==> config.mk <==
export PLATFORM = asap7
export DESIGN_NAME = spec_tag_alloc
export DESIGN_NICKNAME = d
export VERILOG_FILES = /design/src/rtl/spec_pkg.sv /design/src/rtl/spec_oldest_finder.sv /design/src/rtl/spec_tag_alloc.sv
export SDC_FILE = /design/constraint.sdc
export NUM_CORES = 1
export LEC_CHECK = 0
export BUFFER_PORTS_ARGS = -buffer_cell BUFx2_ASAP7_75t_R
export CAP_MARGIN = 20
export CORE_AREA = 1 1 12.1 12.3
export CORNER = BC
export CTS_BUF_LIST = BUFx4_ASAP7_75t_R BUFx8_ASAP7_75t_R BUFx16f_ASAP7_75t_R
export CTS_CLUSTER_SIZE = 30
export DETAILED_ROUTE_END_ITERATION = 8
export DIE_AREA = 0 0 13.1 13.3
export PLACE_DENSITY = 0.69
export SETUP_SLACK_MARGIN = 50.0
export SKIP_CTS_REPAIR_TIMING = 1
export SYNTH_ARGS = -nofsm -noshare
export SYNTH_HDL_FRONTEND = slang
export SYNTH_SLANG_ARGS = --single-unit
==> constraint.sdc <==
# times in ps, capacitances in fF
create_clock -name clk -period 720 [get_ports clk]
set_input_delay 0 -clock clk [delete_from_list [all_inputs] [get_ports clk]]
set_output_delay 0 -clock clk [all_outputs]
set_load 3 [all_outputs]
==> src/rtl/spec_pkg.sv <==
// spec_pkg: shared speculation-ID types, sizes and squash-mask helper
package spec_pkg;
  localparam int SPEC_ID_W = 5;
  localparam int SPEC_NUM_IDS = 32;
  typedef logic [SPEC_ID_W-1:0] spec_id_t;
  function automatic logic [SPEC_NUM_IDS-1:0] spec_onehot(input spec_id_t id);
    return {{(SPEC_NUM_IDS-1){1'b0}}, 1'b1} << id;
  endfunction
  function automatic logic [SPEC_NUM_IDS-1:0] spec_squash_mask(input spec_id_t id);
    return {SPEC_NUM_IDS{1'b1}} << id;
  endfunction
endpackage

==> src/rtl/spec_oldest_finder.sv <==
// spec_oldest_finder: lowest-set-bit priority encoder over the live bitmap
// vec in: bitmap; valid out: any bit set; idx out: index of lowest set bit
module spec_oldest_finder
  import spec_pkg::*;
(
  input  logic [SPEC_NUM_IDS-1:0] vec,
  output logic                    valid,
  output spec_id_t                idx
);
  always_comb begin
    idx = '0;
    for (int i = SPEC_NUM_IDS - 1; i >= 0; i--) idx = vec[i] ? spec_id_t'(i) : idx;
    valid = |vec;
  end
endmodule

==> src/rtl/spec_tag_alloc.sv <==
// spec_tag_alloc: monotonically increasing speculation-tag allocator with squash broadcast
// clk/rst (async, active-low); br_valid/br_ready/br_tag: tag request handshake;
// res_valid/res_id/res_mispredict: resolutions; new_spec_valid/new_spec_id: registered grant;
// invalid/miss_id: registered squash pulse; count: outstanding tags.
// SPEC_ALLOC_OLDEST_EN adds registered oldest_valid/oldest_id (lowest live ID).
module spec_tag_alloc
  import spec_pkg::*;
#(
  parameter int DEPTH = 8
) (
  input  logic     clk,
  input  logic     rst,
  input  logic     br_valid,
  output logic     br_ready,
  output spec_id_t br_tag,
  input  logic     res_valid,
  input  spec_id_t res_id,
  input  logic     res_mispredict,
  output logic     new_spec_valid,
  output spec_id_t new_spec_id,
  output logic     invalid,
  output spec_id_t miss_id,
  output logic [5:0] count
`ifdef SPEC_ALLOC_OLDEST_EN
  ,
  output logic     oldest_valid,
  output spec_id_t oldest_id
`endif
);
  localparam logic [SPEC_ID_W:0] EXHAUSTED = (SPEC_ID_W + 1)'(SPEC_NUM_IDS);
  logic [SPEC_NUM_IDS-1:0] live, live_n;
  logic [SPEC_ID_W:0] next_id, next_id_n;
  logic [5:0] count_n;
  logic acc, res_live, good, squash, drained;
  assign br_ready = (int'(count) < DEPTH) && (next_id != EXHAUSTED) && !invalid;
  assign br_tag = next_id[SPEC_ID_W-1:0];
  always_comb begin
    acc = br_valid && br_ready;
    res_live = live[res_id];
    good = res_valid && !res_mispredict && res_live;
    squash = res_valid && res_mispredict && res_live;
    // IDs restart only once every outstanding tag has drained, so unsigned compares stay valid
    drained = (next_id == EXHAUSTED) && (count == '0);
    // a same-cycle accepted tag is always >= res_id, so the squash mask removes it too
    live_n = (live | (acc ? spec_onehot(br_tag) : '0))
           & ~(good ? spec_onehot(res_id) : '0)
           & ~(squash ? spec_squash_mask(res_id) : '0);
    next_id_n = squash ? {1'b0, res_id} : drained ? '0 : acc ? next_id + 1'b1 : next_id;
    count_n = 6'($countones(live_n));
  end
  always_ff @(posedge clk or negedge rst) begin
    if (!rst) begin
      live <= '0;
      next_id <= '0;
      count <= '0;
      new_spec_valid <= 1'b0;
      new_spec_id <= '0;
      invalid <= 1'b0;
      miss_id <= '0;
    end else begin
      live <= live_n;
      next_id <= next_id_n;
      count <= count_n;
      new_spec_valid <= acc;
      new_spec_id <= br_tag;
      invalid <= squash;
      miss_id <= squash ? res_id : miss_id;
    end
  end
`ifdef SPEC_ALLOC_OLDEST_EN
  logic old_v;
  spec_id_t old_i;
  spec_oldest_finder u_finder (
    .vec  (live_n),
    .valid(old_v),
    .idx  (old_i)
  );
  always_ff @(posedge clk or negedge rst) begin
    if (!rst) begin
      oldest_valid <= 1'b0;
      oldest_id <= '0;
    end else begin
      oldest_valid <= old_v;
      oldest_id <= old_i;
    end
  end
`endif
endmodule
==> asap7_excerpts/config.mk <==
# Excerpt of asap7/config.mk
# The design's config.mk overrides what is set with ?=.
export DONT_USE_CELLS          = *x1p*_ASAP7* *xp*_ASAP7*
export DONT_USE_CELLS          += SDF* ICG*
export IO_PLACER_H             ?= M4
export IO_PLACER_V             ?= M5
export PLACE_DENSITY ?= 0.60
export MIN_ROUTING_LAYER       ?= M2
export MIN_CLK_ROUTING_LAYER   ?= M4
export MAX_ROUTING_LAYER       ?= M7
==> asap7_excerpts/tech.lef <==
# Excerpt of asap7/lef/asap7_tech_1x_201209.lef
LAYER M2
  TYPE ROUTING ;
  DIRECTION HORIZONTAL ;
  WIDTH 0.018 ;
  PITCH 0.045 0.036 ;
END M2
LAYER M3
  TYPE ROUTING ;
  DIRECTION VERTICAL ;
  PITCH 0.036 ;
  WIDTH 0.018 ;
END M3
LAYER M4
  TYPE ROUTING ;
  DIRECTION HORIZONTAL ;
  PITCH 0.048 ;
  WIDTH 0.024 ;
END M4
LAYER M5
  TYPE ROUTING ;
  DIRECTION VERTICAL ;
  PITCH 0.048 ;
  WIDTH 0.024 ;
END M5
LAYER M6
  TYPE ROUTING ;
  DIRECTION HORIZONTAL ;
  PITCH 0.064 ;
  WIDTH 0.032 ;
END M6
LAYER M7
  TYPE ROUTING ;
  DIRECTION VERTICAL ;
  PITCH 0.064 ;
  WIDTH 0.032 ;
  TYPE ROUTING ;
  DIRECTION VERTICAL ;
END M7
# Excerpt of asap7/lef/asap7sc7p5t_28_R_1x_220121a.lef
SITE asap7sc7p5t
  CLASS CORE ;
  SIZE 0.054 BY 0.270 ;
END asap7sc7p5t
==> asap7_excerpts/setRC.tcl <==
# Excerpt of asap7/setRC.tcl
# kohm/um and fF/um, for estimates until the routed wires are extracted.
set_layer_rc -layer M2 -resistance 4.62311E-02 -capacitance 1.84542E-01
set_layer_rc -layer M3 -resistance 3.63251E-02 -capacitance 1.53955E-01
set_layer_rc -layer M4 -resistance 2.03083E-02 -capacitance 1.89434E-01
set_layer_rc -layer M5 -resistance 1.93005E-02 -capacitance 1.71593E-01
set_layer_rc -layer M6 -resistance 1.18619E-02 -capacitance 1.76146E-01
set_layer_rc -layer M7 -resistance 1.25311E-02 -capacitance 1.47030E-01
set_wire_rc -signal -resistance 3.23151E-02 -capacitance 1.73323E-01
set_wire_rc -clock -resistance 5.13971E-02 -capacitance 1.44549E-01
==> asap7_excerpts/cells.lib <==
/* Parts of the Liberty data used for synthesis and timing (excerpt, values as in the source). It
   holds, for a selection of cell families, the type with the most total area after synthesis (run
   1). Some cells of the worst setup path after synthesis (run 1) are included. Some of that path's
   arcs have their delay table, with only the index points near the path's slews and loads. Of an
   arc's conditions, only those that set its delay on the path are kept. Further tables are
   examples, with their first few index points only. Units and nominal conditions, the same in each
   file, are given once. Everything else is left out. */
/* asap7/lib/NLDM/asap7sc7p5t_INVBUF_RVT_FF_nldm_220122.lib.gz */
library (asap7sc7p5t_INVBUF_RVT_FF_nldm_211120) {
  delay_model : table_lookup;
  capacitive_load_unit (1,ff);
  leakage_power_unit : "1pW";
  time_unit : "1ps";
  voltage_unit : "1V";
  input_threshold_pct_fall : 50;
  input_threshold_pct_rise : 50;
  nom_temperature : 0;
  nom_voltage : 0.77;
  output_threshold_pct_fall : 50;
  output_threshold_pct_rise : 50;
  slew_lower_threshold_pct_fall : 10;
  slew_lower_threshold_pct_rise : 10;
  slew_upper_threshold_pct_fall : 90;
  slew_upper_threshold_pct_rise : 90;
  operating_conditions (PVT_0P77V_0C) {
    process : 1;
    temperature : 0;
    voltage : 0.77;
  }
  lu_table_template (delay_template_7x7_x1) {
    variable_1 : input_net_transition;
    variable_2 : total_output_net_capacitance;
  }
  cell (BUFx3_ASAP7_75t_R) {
    area : 0.08748;
    pin (Y) {
      direction : output;
      function : "A";
      max_capacitance : 92.16;
      timing () {
        related_pin : "A";
        timing_sense : positive_unate;
        timing_type : combinational;
        cell_fall (delay_template_7x7_x1) {
          index_1 ("20, 40");
          index_2 ("2.88, 5.76, 11.52");
          values ( \
            "18.4813, 21.196, 26.0084", \
            "23.1935, 26.0286, 30.9357" \
          );
        }
      }
    }
    pin (A) {
      direction : input;
      capacitance : 0.693513;
    }
  }
  cell (INVx1_ASAP7_75t_R) {
    area : 0.04374;
    leakage_power () {
      value : 32.6162;
    }
    pin (Y) {
      direction : output;
      function : "!A";
      max_capacitance : 46.08;
      timing () {
        related_pin : "A";
        timing_sense : negative_unate;
        timing_type : combinational;
        cell_fall (delay_template_7x7_x1) {
          index_1 ("20, 40");
          index_2 ("2.88, 5.76");
          values ( \
            "14.3589, 21.2492", \
            "18.6943, 27.2499" \
          );
        }
      }
    }
    pin (A) {
      direction : input;
      capacitance : 0.683716;
    }
  }
}
/* asap7/lib/NLDM/asap7sc7p5t_OA_RVT_FF_nldm_211120.lib.gz */
library (asap7sc7p5t_OA_RVT_FF_nldm_211120) {
  cell (OA21x2_ASAP7_75t_R) {
    area : 0.10206;
    leakage_power () {
      value : 118.393;
    }
    pin (Y) {
      direction : output;
      function : "(A1 * B) + (A2 * B)";
      max_capacitance : 92.16;
    }
    pin (A1) {
      direction : input;
      capacitance : 0.618357;
    }
    pin (A2) {
      direction : input;
      capacitance : 0.64849;
    }
    pin (B) {
      direction : input;
      capacitance : 0.636321;
    }
  }
}
/* asap7/lib/NLDM/asap7sc7p5t_SIMPLE_RVT_FF_nldm_211120.lib.gz */
library (asap7sc7p5t_SIMPLE_RVT_FF_nldm_250407) {
  lu_table_template (delay_template_7x7) {
    variable_1 : input_net_transition;
    variable_2 : total_output_net_capacitance;
  }
  cell (FAx1_ASAP7_75t_R) {
    area : 0.20412;
    cell_leakage_power : 145.43;
    leakage_power () {
      value : 145.43;
    }
    pin (CON) {
      direction : output;
      function : "(!A * !B) + (!A * !CI) + (!B * !CI)";
      max_capacitance : 46.08;
    }
    pin (SN) {
      direction : output;
      function : "(A * B * !CI) + (A * !B * CI) + (!A * B * CI) + (!A * !B * !CI)";
      max_capacitance : 46.08;
      timing () {
        related_pin : "CI";
        timing_sense : positive_unate;
        timing_type : combinational;
        when : "(A * !B)";
        cell_rise (delay_template_7x7) {
          index_1 ("5, 10, 20");
          index_2 ("1.44, 2.88");
          values ( \
            "34.1257, 51.5621", \
            "35.5693, 53.0608", \
            "38.3929, 56.0334" \
          );
        }
      }
    }
    pin (A) {
      direction : input;
      capacitance : 2.04328;
    }
    pin (B) {
      direction : input;
      capacitance : 2.24198;
    }
    pin (CI) {
      direction : input;
      capacitance : 1.65129;
    }
  }
  cell (NAND2x1_ASAP7_75t_R) {
    area : 0.08748;
    cell_leakage_power : 73.0228;
    leakage_power () {
      value : 73.0228;
    }
    pin (Y) {
      direction : output;
      function : "(!A) + (!B)";
      max_capacitance : 46.08;
      timing () {
        related_pin : "B";
        timing_sense : negative_unate;
        timing_type : combinational;
        cell_fall (delay_template_7x7) {
          index_1 ("20, 40, 80");
          index_2 ("0.72, 1.44, 2.88");
          values ( \
            "7.52647, 9.95867, 13.8238", \
            "9.01385, 12.2779, 17.3905", \
            "10.4924, 14.7092, 21.5665" \
          );
        }
      }
    }
    pin (A) {
      direction : input;
      capacitance : 1.07898;
    }
    pin (B) {
      direction : input;
      capacitance : 1.08055;
    }
  }
}
/* asap7/lib/NLDM/asap7sc7p5t_SEQ_RVT_FF_nldm_220123.lib */
library (asap7sc7p5t_SEQ_RVT_FF_nldm_220123) {
  lu_table_template (delay_template_7x7) {
    variable_1 : input_net_transition;
    variable_2 : total_output_net_capacitance;
  }
  power_lut_template (passive_power_template_7x1) {
    variable_1 : input_transition_time;
  }
  cell (DFFASRHQNx1_ASAP7_75t_R) {
    area : 0.37908;
    leakage_power () {
      value : 190.671;
    }
    pin (QN) {
      direction : output;
      function : "IQN";
      max_capacitance : 46.08;
      timing () {
        related_pin : "CLK";
        timing_sense : non_unate;
        timing_type : rising_edge;
        cell_fall (delay_template_7x7) {
          index_1 ("5, 10, 20");
          index_2 ("0.72, 1.44, 2.88");
          values ( \
            "36.5224, 40.4407, 46.7566", \
            "38.0546, 41.9779, 48.2945", \
            "40.8568, 44.7739, 51.0991" \
          );
        }
      }
    }
    pin (CLK) {
      direction : input;
      capacitance : 0.503152;
      internal_power () {
        when : "(!D * !RESETN * !SETN * !QN)";
        rise_power (passive_power_template_7x1) {
          index_1 ("5, 10, 20");
          values ( \
            "0.3345, 0.32966, 0.324972" \
          );
        }
      }
    }
    pin (D) {
      direction : input;
      capacitance : 0.623429;
    }
    pin (RESETN) {
      direction : input;
      capacitance : 0.802909;
    }
    pin (SETN) {
      direction : input;
      capacitance : 1.16446;
    }
    ff (IQN,IQNN) {
      clear : "!SETN";
      clocked_on : "CLK";
      next_state : "!D";
      preset : "!RESETN";
    }
  }
}
Cells and area after synthesis (run 1), for the excerpt's cell types
{"lib_cell": "DFFASRHQNx1", "count": 56, "area_um2": 21.228}
{"lib_cell": "FAx1", "count": 25, "area_um2": 5.103}
{"lib_cell": "OA21x2", "count": 41, "area_um2": 4.184}
{"lib_cell": "INVx1", "count": 89, "area_um2": 3.893}
{"lib_cell": "NAND2x1", "count": 33, "area_um2": 2.887}
{"lib_cell": "BUFx3", "count": 4, "area_um2": 0.350}
{"lib_cell": "types not in the excerpt (35)", "count": 197, "area_um2": 21.841}
{"lib_cell": "all cells", "count": 445, "area_um2": 59.486}

Worst setup path after synthesis (run 1), arc by arc
Ideal clock, no wire load.
{"block": "synth_launch", "path_type": "reg-to-reg", "launch_clk_at_ps": 0.0}
{"lib_cell": "DFFASRHQNx1", "arc": "CLK->QN", "edges": "rise->fall", "input_transition_ps": 0.0, "fanout": 1, "load_fF": 1.09, "arc_delay_ps": 37.0}
{"lib_cell": "BUFx4f", "arc": "A->Y", "edges": "fall->fall", "input_transition_ps": 16.8, "fanout": 9, "load_fF": 7.39, "arc_delay_ps": 19.8}
{"lib_cell": "AND5x2", "arc": "E->Y", "edges": "fall->fall", "input_transition_ps": 12.7, "fanout": 3, "load_fF": 3.32, "arc_delay_ps": 26.1}
{"lib_cell": "AOI211x1", "arc": "A2->Y", "edges": "fall->rise", "input_transition_ps": 12.9, "fanout": 2, "load_fF": 4.08, "arc_delay_ps": 23.9}
{"lib_cell": "NAND2x1", "arc": "B->Y", "edges": "rise->fall", "input_transition_ps": 43.0, "fanout": 4, "load_fF": 2.64, "arc_delay_ps": 16.8}
{"lib_cell": "BUFx3", "arc": "A->Y", "edges": "fall->fall", "input_transition_ps": 22.4, "fanout": 10, "load_fF": 6.10, "arc_delay_ps": 22.1}
{"lib_cell": "OR3x2", "arc": "B->Y", "edges": "fall->fall", "input_transition_ps": 13.6, "fanout": 4, "load_fF": 2.46, "arc_delay_ps": 27.8}
{"lib_cell": "OA21x2", "arc": "A1->Y", "edges": "fall->fall", "input_transition_ps": 12.9, "fanout": 1, "load_fF": 0.53, "arc_delay_ps": 17.1}
{"lib_cell": "AO221x1", "arc": "C->Y", "edges": "fall->fall", "input_transition_ps": 6.4, "fanout": 2, "load_fF": 2.73, "arc_delay_ps": 27.7}
{"lib_cell": "FAx1", "arc": "A->SN", "edges": "fall->fall", "input_transition_ps": 18.4, "fanout": 1, "load_fF": 2.24, "arc_delay_ps": 49.4}
{"lib_cell": "FAx1", "arc": "B->CON", "edges": "fall->rise", "input_transition_ps": 39.6, "fanout": 2, "load_fF": 2.25, "arc_delay_ps": 33.4}
{"lib_cell": "FAx1", "arc": "CON->SN", "edges": "rise->fall", "input_transition_ps": 45.2, "fanout": 1, "load_fF": 0.68, "arc_delay_ps": 14.1}
{"lib_cell": "[... 2 more ...]"}
{"lib_cell": "INVx1", "arc": "A->Y", "edges": "fall->rise", "input_transition_ps": 21.8, "fanout": 1, "load_fF": 1.65, "arc_delay_ps": 12.6}
{"lib_cell": "FAx1", "arc": "CI->SN", "edges": "rise->fall", "input_transition_ps": 15.4, "fanout": 1, "load_fF": 0.68, "arc_delay_ps": 28.7}
{"lib_cell": "INVx1", "arc": "A->Y", "edges": "fall->rise", "input_transition_ps": 20.9, "fanout": 1, "load_fF": 2.24, "arc_delay_ps": 14.3}
{"lib_cell": "FAx1", "arc": "B->SN", "edges": "rise->fall", "input_transition_ps": 18.2, "fanout": 1, "load_fF": 0.68, "arc_delay_ps": 29.3}
{"lib_cell": "INVx1", "arc": "A->Y", "edges": "fall->rise", "input_transition_ps": 23.2, "fanout": 1, "load_fF": 1.65, "arc_delay_ps": 12.9}
{"lib_cell": "FAx1", "arc": "CI->SN", "edges": "rise->rise", "input_transition_ps": 15.8, "fanout": 2, "load_fF": 1.97, "arc_delay_ps": 43.7}
{"lib_cell": "NOR2x1", "arc": "A->Y", "edges": "rise->fall", "input_transition_ps": 46.5, "fanout": 1, "load_fF": 1.65, "arc_delay_ps": 18.5}
{"lib_cell": "FAx1", "arc": "CI->CON", "edges": "fall->rise", "input_transition_ps": 20.8, "fanout": 1, "load_fF": 0.68, "arc_delay_ps": 18.0}
{"lib_cell": "INVx1", "arc": "A->Y", "edges": "rise->fall", "input_transition_ps": 27.0, "fanout": 2, "load_fF": 2.90, "arc_delay_ps": 15.9}
{"lib_cell": "FAx1", "arc": "CI->CON", "edges": "fall->rise", "input_transition_ps": 20.0, "fanout": 2, "load_fF": 1.73, "arc_delay_ps": 23.4}
{"lib_cell": "XNOR2x2", "arc": "A->Y", "edges": "rise->fall", "input_transition_ps": 36.5, "fanout": 1, "load_fF": 0.92, "arc_delay_ps": 30.0}
{"lib_cell": "XNOR2x2", "arc": "B->Y", "edges": "fall->rise", "input_transition_ps": 7.8, "fanout": 1, "load_fF": 0.62, "arc_delay_ps": 19.8}
{"block": "synth_path_end", "arrival_time_ps": 623.8, "t_required_ps": 705.3, "path_slack_ps": 81.5}

==> impl_metrics.yaml, run 1 <==
outcome:
  status: "finished, violations left"
  violations: "negative hold slack"
cells_and_area:
  nets: 596
  area_growth_pct: 17.2
  mostFrequentLayoutCells: "INVx1 (89), DFFASRHQNx1 (56), TIEHIx1 (56)"
  register_area_um2: 21.2
  fin_cells: 644
  antenna_cells: 0
  fill_cells: 686
  final_common_cell: "INVx1"
  drive_above_1_share_pct: 35.1
  multi_input_area_um2: 32.4
sta:
  rsz0062_at_grt: "yes"
  hold_ws_ps: -0.0160
  worst_pin_slew_ps: 185
  slew_headroom_pct: 42.3
  final.setup.tns_ps: 0
  fin_worst_skew_ps: 4.33
  drv_slew: 0
  fmax_mhz: 1520
  post-route-period-util_pct: 91.5
  setup_viol: 0
  hold_viol: 2
  period_minus_slack_ps: 659
synth:
  synth_xor_area_share_pct: 3.50
  yosysTopAreaCell: "DFFASRHQNx1"
  synth_seq_cells: 56
  yosys.area_share.adder_pct: 9.02
  yosysTopAreaCellShare_pct: 35.7
  yosys.area_share.simple_pct: 19.1
  synth_cells: 445
  avgSynthCellArea_um2: 0.134
  ys_warn_count: 1
  yosys_most_used_dff: "DFFASRHQNx1"
  synth_area_leaders: "DFFASRHQNx1 (36%), FAx1 (8.6%), OA21x2 (7.0%), INVx1 (6.5%), NAND2x1 (4.9%)"
  synthArstFlopShare_pct: 100
  seq_area_frac_synth_pct: 35.7
  yosys.cell_types.count: 41
  synth_compound_area_share_pct: 22.5
  synth_area_um2: 59.5
  synth_comb_area_leader: "compound AO/OA/AOI/OAI gates"
detailed_routing:
  ant_nets: 0
  first_iter_violations: 120
  vias_per_cell: 7.07
  firstDrtPassIters: 4
  vias: 4550
  totalWireLength_um: 1410
  drc: 0
  avgRoutedWirePerCell_um: 2.19
clock_tree:
  cts-root-buf: "BUFx4"
  cts_max_path_buffers: 2
  cts_made_buffers: 5
  h-tree-depth: 2
  clk_latency_ps: 46
  cts_tree: "done"
  clk_pin_slew_ps: 24
  numClockSinks: 56
worst_setup_path:
  crit_fanout: 8
  cp_top_family: "adder cells"
  cpMostUsedCell: "FAx1"
  crit_arrival_ps: 695
  crit_path_max_incr_delay_ps: 55
  cp-start-kind: "register"
  rr_worst_depth: 25
  worst_setup_path_end_kind: "register"
  cp.depth: 25
  crit_type: "register to register"
  cpMaxStageDelayCell: "FAx1"
  cp.required_ps: 756
  worst-path-buf-inv: 7
global_route:
  grt_pass1_vias: 4028
  grt_use_m3_pct: 20.5
  grt_use_m2_pct: 22.8
  grt_overflow: 0
  busiest_layer: "M2"
  m4_usage_pct: 2.64
  grt_usage_pct: 9.86
  grt_pass1_wl_um: 2130
  grt_max_degree: 57
floorplan:
  io_pins: 34
  dieWidth_um: 13.1
  start_util_pct: 48.5
  dieArea_um2: 174
  die_y_um: 13.3
  rows: 41
  coreArea_um2: 123
placed_design:
  portBuffers: 33
  gp_congestion: 0.645
  dpl.hpwl_um: 1090
  dp_cells: 600
min_path:
  hold_path.class: "input pin to asynchronous set/reset pin"
run:
  maxCapViolCount: 0
-- flip-flops by register name, indices dropped and copies added, names as in the netlist --
name	count
next_id	6
miss_id	5
live	32
new_spec_valid	1
count	6
new_spec_id	5
invalid	1
-- layer usage --
metal | up-vias | wire [um]
M7 | - | 0
M6 | 2 | 0
M5 | 3 | 36
M4 | 44 | 185
M3 | 424 | 727
M2 | 2497 | 460
M1 | 1580 | -
-- area by class of cell --
cell class	instances	area share, %
Multi-Input combinational cell	274	46.5
Sequential cell	56	30.4
Timing Repair Buffer	77	9.16
Inverter	91	5.81
Tie cell	56	3.51
Tap cell	82	3.43
Clock buffer	6	0.983
Clock inverter	2	0.167
-- synth_stat cells (2+ instances only) --
cell          n
BUFx2        15
XNOR2x2      10
OA211x2      13
AO32x1        6
NOR2x1       12
AO21x1       12
OR2x2        16
INVx1        89
AND4x1        3
AO221x1       6
AOI211x1      5
OAI21x1       8
BUFx6f        3
OR4x1         3
FAx1         25
AOI22x1       2
NAND2x1      33
MAJx2         2
BUFx3         4
OA21x2       41
AOI21x1       9
AOI221x1      8
AND3x1       12
XOR2x2        3
NAND3x1       2
AND5x1        2
OR3x1        16
DFFASRHQNx1  56
AND2x2       17
-- metrics by stage --
step | hold WS, ps | setup slack (ps) | utilization, % | area [um2]
detailed placement | 32.6 | 32.4 | 53.4 | 65.4
floorplan | -16.9 | 81.5 | - | 61.9
global route | 1.13 | 36.7 | 56.9 | 69.7
finish | -0.0160 | 61.4 | 56.9 | 69.7
global placement | 32.1 | 46.7 | 53.4 | 65.4
CTS | -18.5 | 28.7 | 54.1 | 66.3
-- final timing paths --
| check | from | endpoint | slack, ps |
|---|---|---|---|
| hold reg to reg | live[23]$_DFF_PN0_ | live[23]$_DFF_PN0_ | 48 |
| setup / recovery | live[9]$_DFF_PN0_ | count[3]$_DFF_PN0_ | 61 |
| hold / removal | rst | live[1]$_DFF_PN0_ | -0.02 |
| setup reg to reg | live[9]$_DFF_PN0_ | count[3]$_DFF_PN0_ | 61 |
| min in group clk | res_id[4] | live[23]$_DFF_PN0_ | 2 |
| max in group asynchronous | rst | live[21]$_DFF_PN0_ | 685 |
-- cells by family after synthesis --
family                     count (synthesis)
other                                      1
AOI/OAI and AO/OA                        112
buffers and inverters                    114
DFF                                       56
xor gates and xnor gates                  13
adders and majority gates                 27
and+or+nand+nor                          122
Power of run 1 is left out: the tool's default activity adds up to more than one toggle a clock period on the data nets, which glitch-free logic cannot reach.
==> inputs of run 2 (changes only) <==
Settings changed: BUFFER_PORTS_ARGS -buffer_cell BUFx2_ASAP7_75t_R to -buffer_cell BUFx4_ASAP7_75t_R, REMOVE_ABC_BUFFERS set to 1.
==> impl_metrics.yaml, run 2 (synthesis results as in run 1) <==
sta:
  final.setup.tns_ps: 0
  period_minus_slack_ps: 653
  hold_viol: 0
  drv_slew: 0
  setup_viol: 0
  worst_pin_slew_ps: 193
  fmax_mhz: 1530
  post-route-period-util_pct: 90.7
  rsz0062_at_grt: "no"
  fin_worst_skew_ps: 4.32
  slew_headroom_pct: 39.8
cells_and_area:
  top_register: "live"
  drive_above_1_share_pct: 33.9
  final_common_cell: "INVx1"
  antenna_cells: 0
  largestRegisters: "live x32, count x6, next_id x6"
  area_growth_pct: 17.1
  largest_reg_flops: 32
  nets: 586
  mostFrequentLayoutCells: "INVx1 (89), DFFASRHQNx1 (56), TIEHIx1 (56)"
floorplan:
  coreArea_um2: 123
  die_y_um: 13.3
  dieWidth_um: 13.1
  io_pins: 34
  dieArea_um2: 174
  rows: 41
  start_util_pct: 48.5
detailed_routing:
  ant_nets: 0
  first_iter_violations: 115
  dr_wl_m4_um: 151
  firstDrtPassIters: 4
  wl_m3_um: 757
  m2_length_um: 480
  avgRoutedWirePerCell_um: 2.27
  vias_per_cell: 7.06
  drc: 0
  vias: 4478
  totalWireLength_um: 1440
placed_design:
  gp_congestion: 0.662
  portBuffers: 33
  dpl.hpwl_um: 1120
clock_tree:
  cts_made_buffers: 5
  clk_pin_slew_ps: 25
  h-tree-depth: 2
  cts-root-buf: "BUFx4"
  cts_max_path_buffers: 2
  cts_tree: "done"
  clk_latency_ps: 47
  numClockSinks: 56
worst_setup_path:
  cp-start-kind: "register"
  worst_setup_path_end_kind: "register"
  crit_fanout: 10
  crit_arrival_ps: 688
  cp_top_family: "adder cells"
  cp.required_ps: 755
  rr_worst_depth: 26
  cp.depth: 26
  cpMostUsedCell: "FAx1"
  crit_type: "register to register"
  cpMaxStageDelayCell: "DFFASRHQNx1"
  worst-path-buf-inv: 7
  crit_path_max_incr_delay_ps: 48
global_route:
  grt_max_degree: 57
  busiest_layer: "M2"
  grt_use_m2_pct: 23.4
  m4_usage_pct: 2.41
  grt_pass1_vias: 3941
  grt_use_m3_pct: 20.9
  grt_pass1_wl_um: 2190
  grt_overflow: 0
  grt_usage_pct: 10.1
min_path:
  whs_path_depth: 4
  hold_path.class: "input pin to register"
run:
  maxCapViolCount: 0
outcome:
  status: "finished, final reports clean"
-- run 2: cell count changes in the layout (fill, tap and decap cells not counted), sizes merged --
cell,previous run,this run
BUF,83,71
CKINVDC,0,1
INV,93,94
-- run 2: layout make-up --
cell class                      count  area (um2)
Timing Repair Buffer               66        6.12
Timing Repair inverter              1      0.0583
Multi-Input combinational cell    274        32.4
Sequential cell                    56        21.2
Inverter                           91        4.05
Clock buffer                        5       0.510
Tie cell                           56        2.45
Fill cell                         655        52.9
Tap cell                           82        2.39
Clock inverter                      3       0.467
-- run 2: path summary, 6_finish.rpt --
kind,start,endpoint,slack [ps]
hold reg to reg,live[23]$_DFF_PN0_,live[23]$_DFF_PN0_,46
min in group asynchronous,rst,miss_id[0]$_DFFE_PN0P_,12
hold / removal,res_id[3],live[6]$_DFF_PN0_,2
setup reg to reg,live[3]$_DFF_PN0_,count[3]$_DFF_PN0_,67
setup / recovery,live[3]$_DFF_PN0_,count[3]$_DFF_PN0_,67
max in group asynchronous,rst,live[29]$_DFF_PN0_,663
-- run 2: routing by layer --
layer | vias up | part of all wire (%)
M1 | 1561 | -
M2 | 2536 | 33
M3 | 341 | 53
M4 | 40 | 10
M5 | 0 | 3.4
M6 | 0 | 0
M7 | - | 0
-- run 2: per-stage QoR --
stage	util, %	instances	cell area [um2]	hold slack [ps]	setup WS (ps)
CTS	54.8	606	67.2	-29.9	34.8
global route	56.8	634	69.7	1.50	49.6
floorplan	-	477	59.9	-16.9	54.7
detailed placement	54.0	598	66.2	21.3	29.9
finish	56.8	634	69.7	2.26	66.7
global placement	54.0	598	66.2	21.2	37.7
-- run 2: tightest hold or removal path, cell delays in order --
cell     delay (ps)
BUFx2            10
BUFx4            24
NOR2x1           13
AOI21x1          12
Power of run 2 is left out for the same reason.
==> inputs of run 3 (changes only) <==
--- a/config.mk
+++ b/config.mk
@@ -10,10 +10,8 @@
 export CORE_AREA = 1 1 12.1 12.3
 export CORNER = BC
-export CTS_BUF_LIST = BUFx4_ASAP7_75t_R BUFx8_ASAP7_75t_R BUFx16f_ASAP7_75t_R
 export CTS_CLUSTER_SIZE = 30
 export DETAILED_ROUTE_END_ITERATION = 8
 export DIE_AREA = 0 0 13.1 13.3
 export PLACE_DENSITY = 0.69
-export REMOVE_ABC_BUFFERS = 1
 export SETUP_SLACK_MARGIN = 50.0
 export SKIP_CTS_REPAIR_TIMING = 1
==> constraint.sdc (replaced) <==
# times in ps, capacitances in fF
create_clock -name clk -period 720 [get_ports clk]
set_input_delay 0 -clock clk [delete_from_list [all_inputs] [get_ports clk]]
set_output_delay 0 -clock clk [all_outputs]
set_load 1 [all_outputs]
==> impl_metrics.yaml, run 3 (synthesis results as in run 1) <==
cells_and_area:
  final_common_cell: "INVx1"
  antenna_cells: 0
  multi_input_area_um2: 32.5
  register_area_um2: 21.2
  top_register: "live"
  largest_reg_flops: 32
  drive_above_1_share_pct: 35.3
  nets: 598
  fill_cells: 656
  area_growth_pct: 19.1
  largestRegisters: "live x32, count x6, next_id x6"
  mostFrequentLayoutCells: "INVx1 (89), DFFASRHQNx1 (56), TIEHIx1 (56)"
worst_setup_path:
  cp-start-kind: "register"
  crit_arrival_ps: 693
  cpMostUsedCell: "FAx1"
  cp.required_ps: 754
  worst_setup_path_end_kind: "register"
  cp_top_family: "adder cells"
  crit_path_max_incr_delay_ps: 58
  crit_chain: "AND5x2 > AOI211x1 > NAND2x1 > INVx1 > NAND2x1 > OA21x2 > AOI211x1 > FAx1 > INVx1 > FAx1 > INVx1 > FAx1 > INVx1 > FAx1 > INVx1 > FAx1 > INVx1 > FAx1 > NOR2x1 > FAx1 > INVx1 > FAx1 > XNOR2x2 > XNOR2x2"
  crit_fanout: 5
  cpMaxStageDelayCell: "FAx1"
  crit_type: "register to register"
  worst-path-buf-inv: 7
sta:
  hold_ws_ps: -1.12
  worst_pin_slew_ps: 181
  rsz0062_at_grt: "yes"
  hold_viol: 1
  final.setup.tns_ps: 0
  drv_slew: 0
  slew_headroom_pct: 43.6
  fmax_mhz: 1520
  post-route-period-util_pct: 91.6
  setup_viol: 0
  period_minus_slack_ps: 659
  fin_worst_skew_ps: 4.49
floorplan:
  dieArea_um2: 174
  io_pins: 34
  rows: 41
  dieWidth_um: 13.1
  die_y_um: 13.3
  start_util_pct: 48.5
  coreArea_um2: 123
detailed_routing:
  vias: 4607
  first_iter_violations: 107
  dr_wl_m4_um: 191
  m2_length_um: 464
  firstDrtPassIters: 4
  vias_per_cell: 7.13
  wl_m3_um: 733
  totalWireLength_um: 1420
  drc: 0
  ant_nets: 0
  avgRoutedWirePerCell_um: 2.20
global_route:
  grt_pass1_wl_um: 2200
  grt_max_degree: 57
  grt_usage_pct: 10.1
  grt_pass1_vias: 4080
  grt_overflow: 0
clock_tree:
  cts_max_path_buffers: 2
  clk_latency_ps: 46
  numClockSinks: 56
  clk_pin_slew_ps: 25
  h-tree-depth: 2
  cts_tree: "done"
  cts_made_buffers: 5
  cts-root-buf: "BUFx4"
placed_design:
  gp_congestion: 0.666
  dpl.hpwl_um: 1110
  portBuffers: 33
outcome:
  status: "finished, violations left"
  violations: "negative hold slack"
run:
  maxCapViolCount: 0
min_path:
  hold_path.class: "input pin to register"
==> run 3: cell count changes in the layout (fill, tap and decap cells not counted), moves of 2 or more <==
cell,delta
BUFx3,+13
BUFx6f,+3
AND3x2,-2
BUFx2,-2
INVx2,-2
==> run 3: path summary, 6_finish.rpt <==
check	startpoint	to	depth (start not counted)	slack (ps)
worst min-delay path	res_id[2]	live[26]$_DFF_PN0_	3	-1
worst max-delay path	next_id[1]$_DFFE_PN0P_	count[3]$_DFF_PN0_	24	61
min in group asynchronous	rst	live[11]$_DFF_PN0_	3	16
worst min register to register	live[23]$_DFF_PN0_	live[23]$_DFF_PN0_	1	46
max in group asynchronous	rst	live[17]$_DFF_PN0_	3	670
worst max register to register	next_id[1]$_DFFE_PN0P_	count[3]$_DFF_PN0_	24	61
==> run 3: final cells by class <==
cell class	instances	share of cell area (%)
clock buffers	6	0.823
clock inverters	2	0.267
inverters	91	5.72
multi-input cells	274	45.8
flip-flops and latches	56	30.0
well taps	82	3.37
tie cells	56	3.46
repair buffers	79	10.6
==> run 3: per-layer routing <==
metal | part of all wire [%] | GRT usage (%)
M6 | 0 | 0
M2 | 33 | 23.8
M4 | 13 | 2.78
M7 | 0 | 0
M5 | 2.5 | 2.19
M3 | 52 | 20.8
==> run 3: per-stage QoR <==
step	utilization [%]	setup slack, ps	hold slack (ps)	instances	cell area (um2)
after global routing	57.8	41.7	0.169	646	70.9
after detailed placement	54.2	24.7	22.9	600	66.4
after floorplan	-	89.4	-16.9	500	61.9
after global placement	54.2	39.5	22.3	600	66.4
after CTS	54.8	39.9	-27.5	608	67.2
final	57.8	60.5	-1.12	646	70.9
==> run 3: worst min-delay path, cell delays in order <==
cell	delay [ps]
BUFx4	23
OAI21x1	13
AOI221x1	18
Power of run 3 is left out for the same reason.
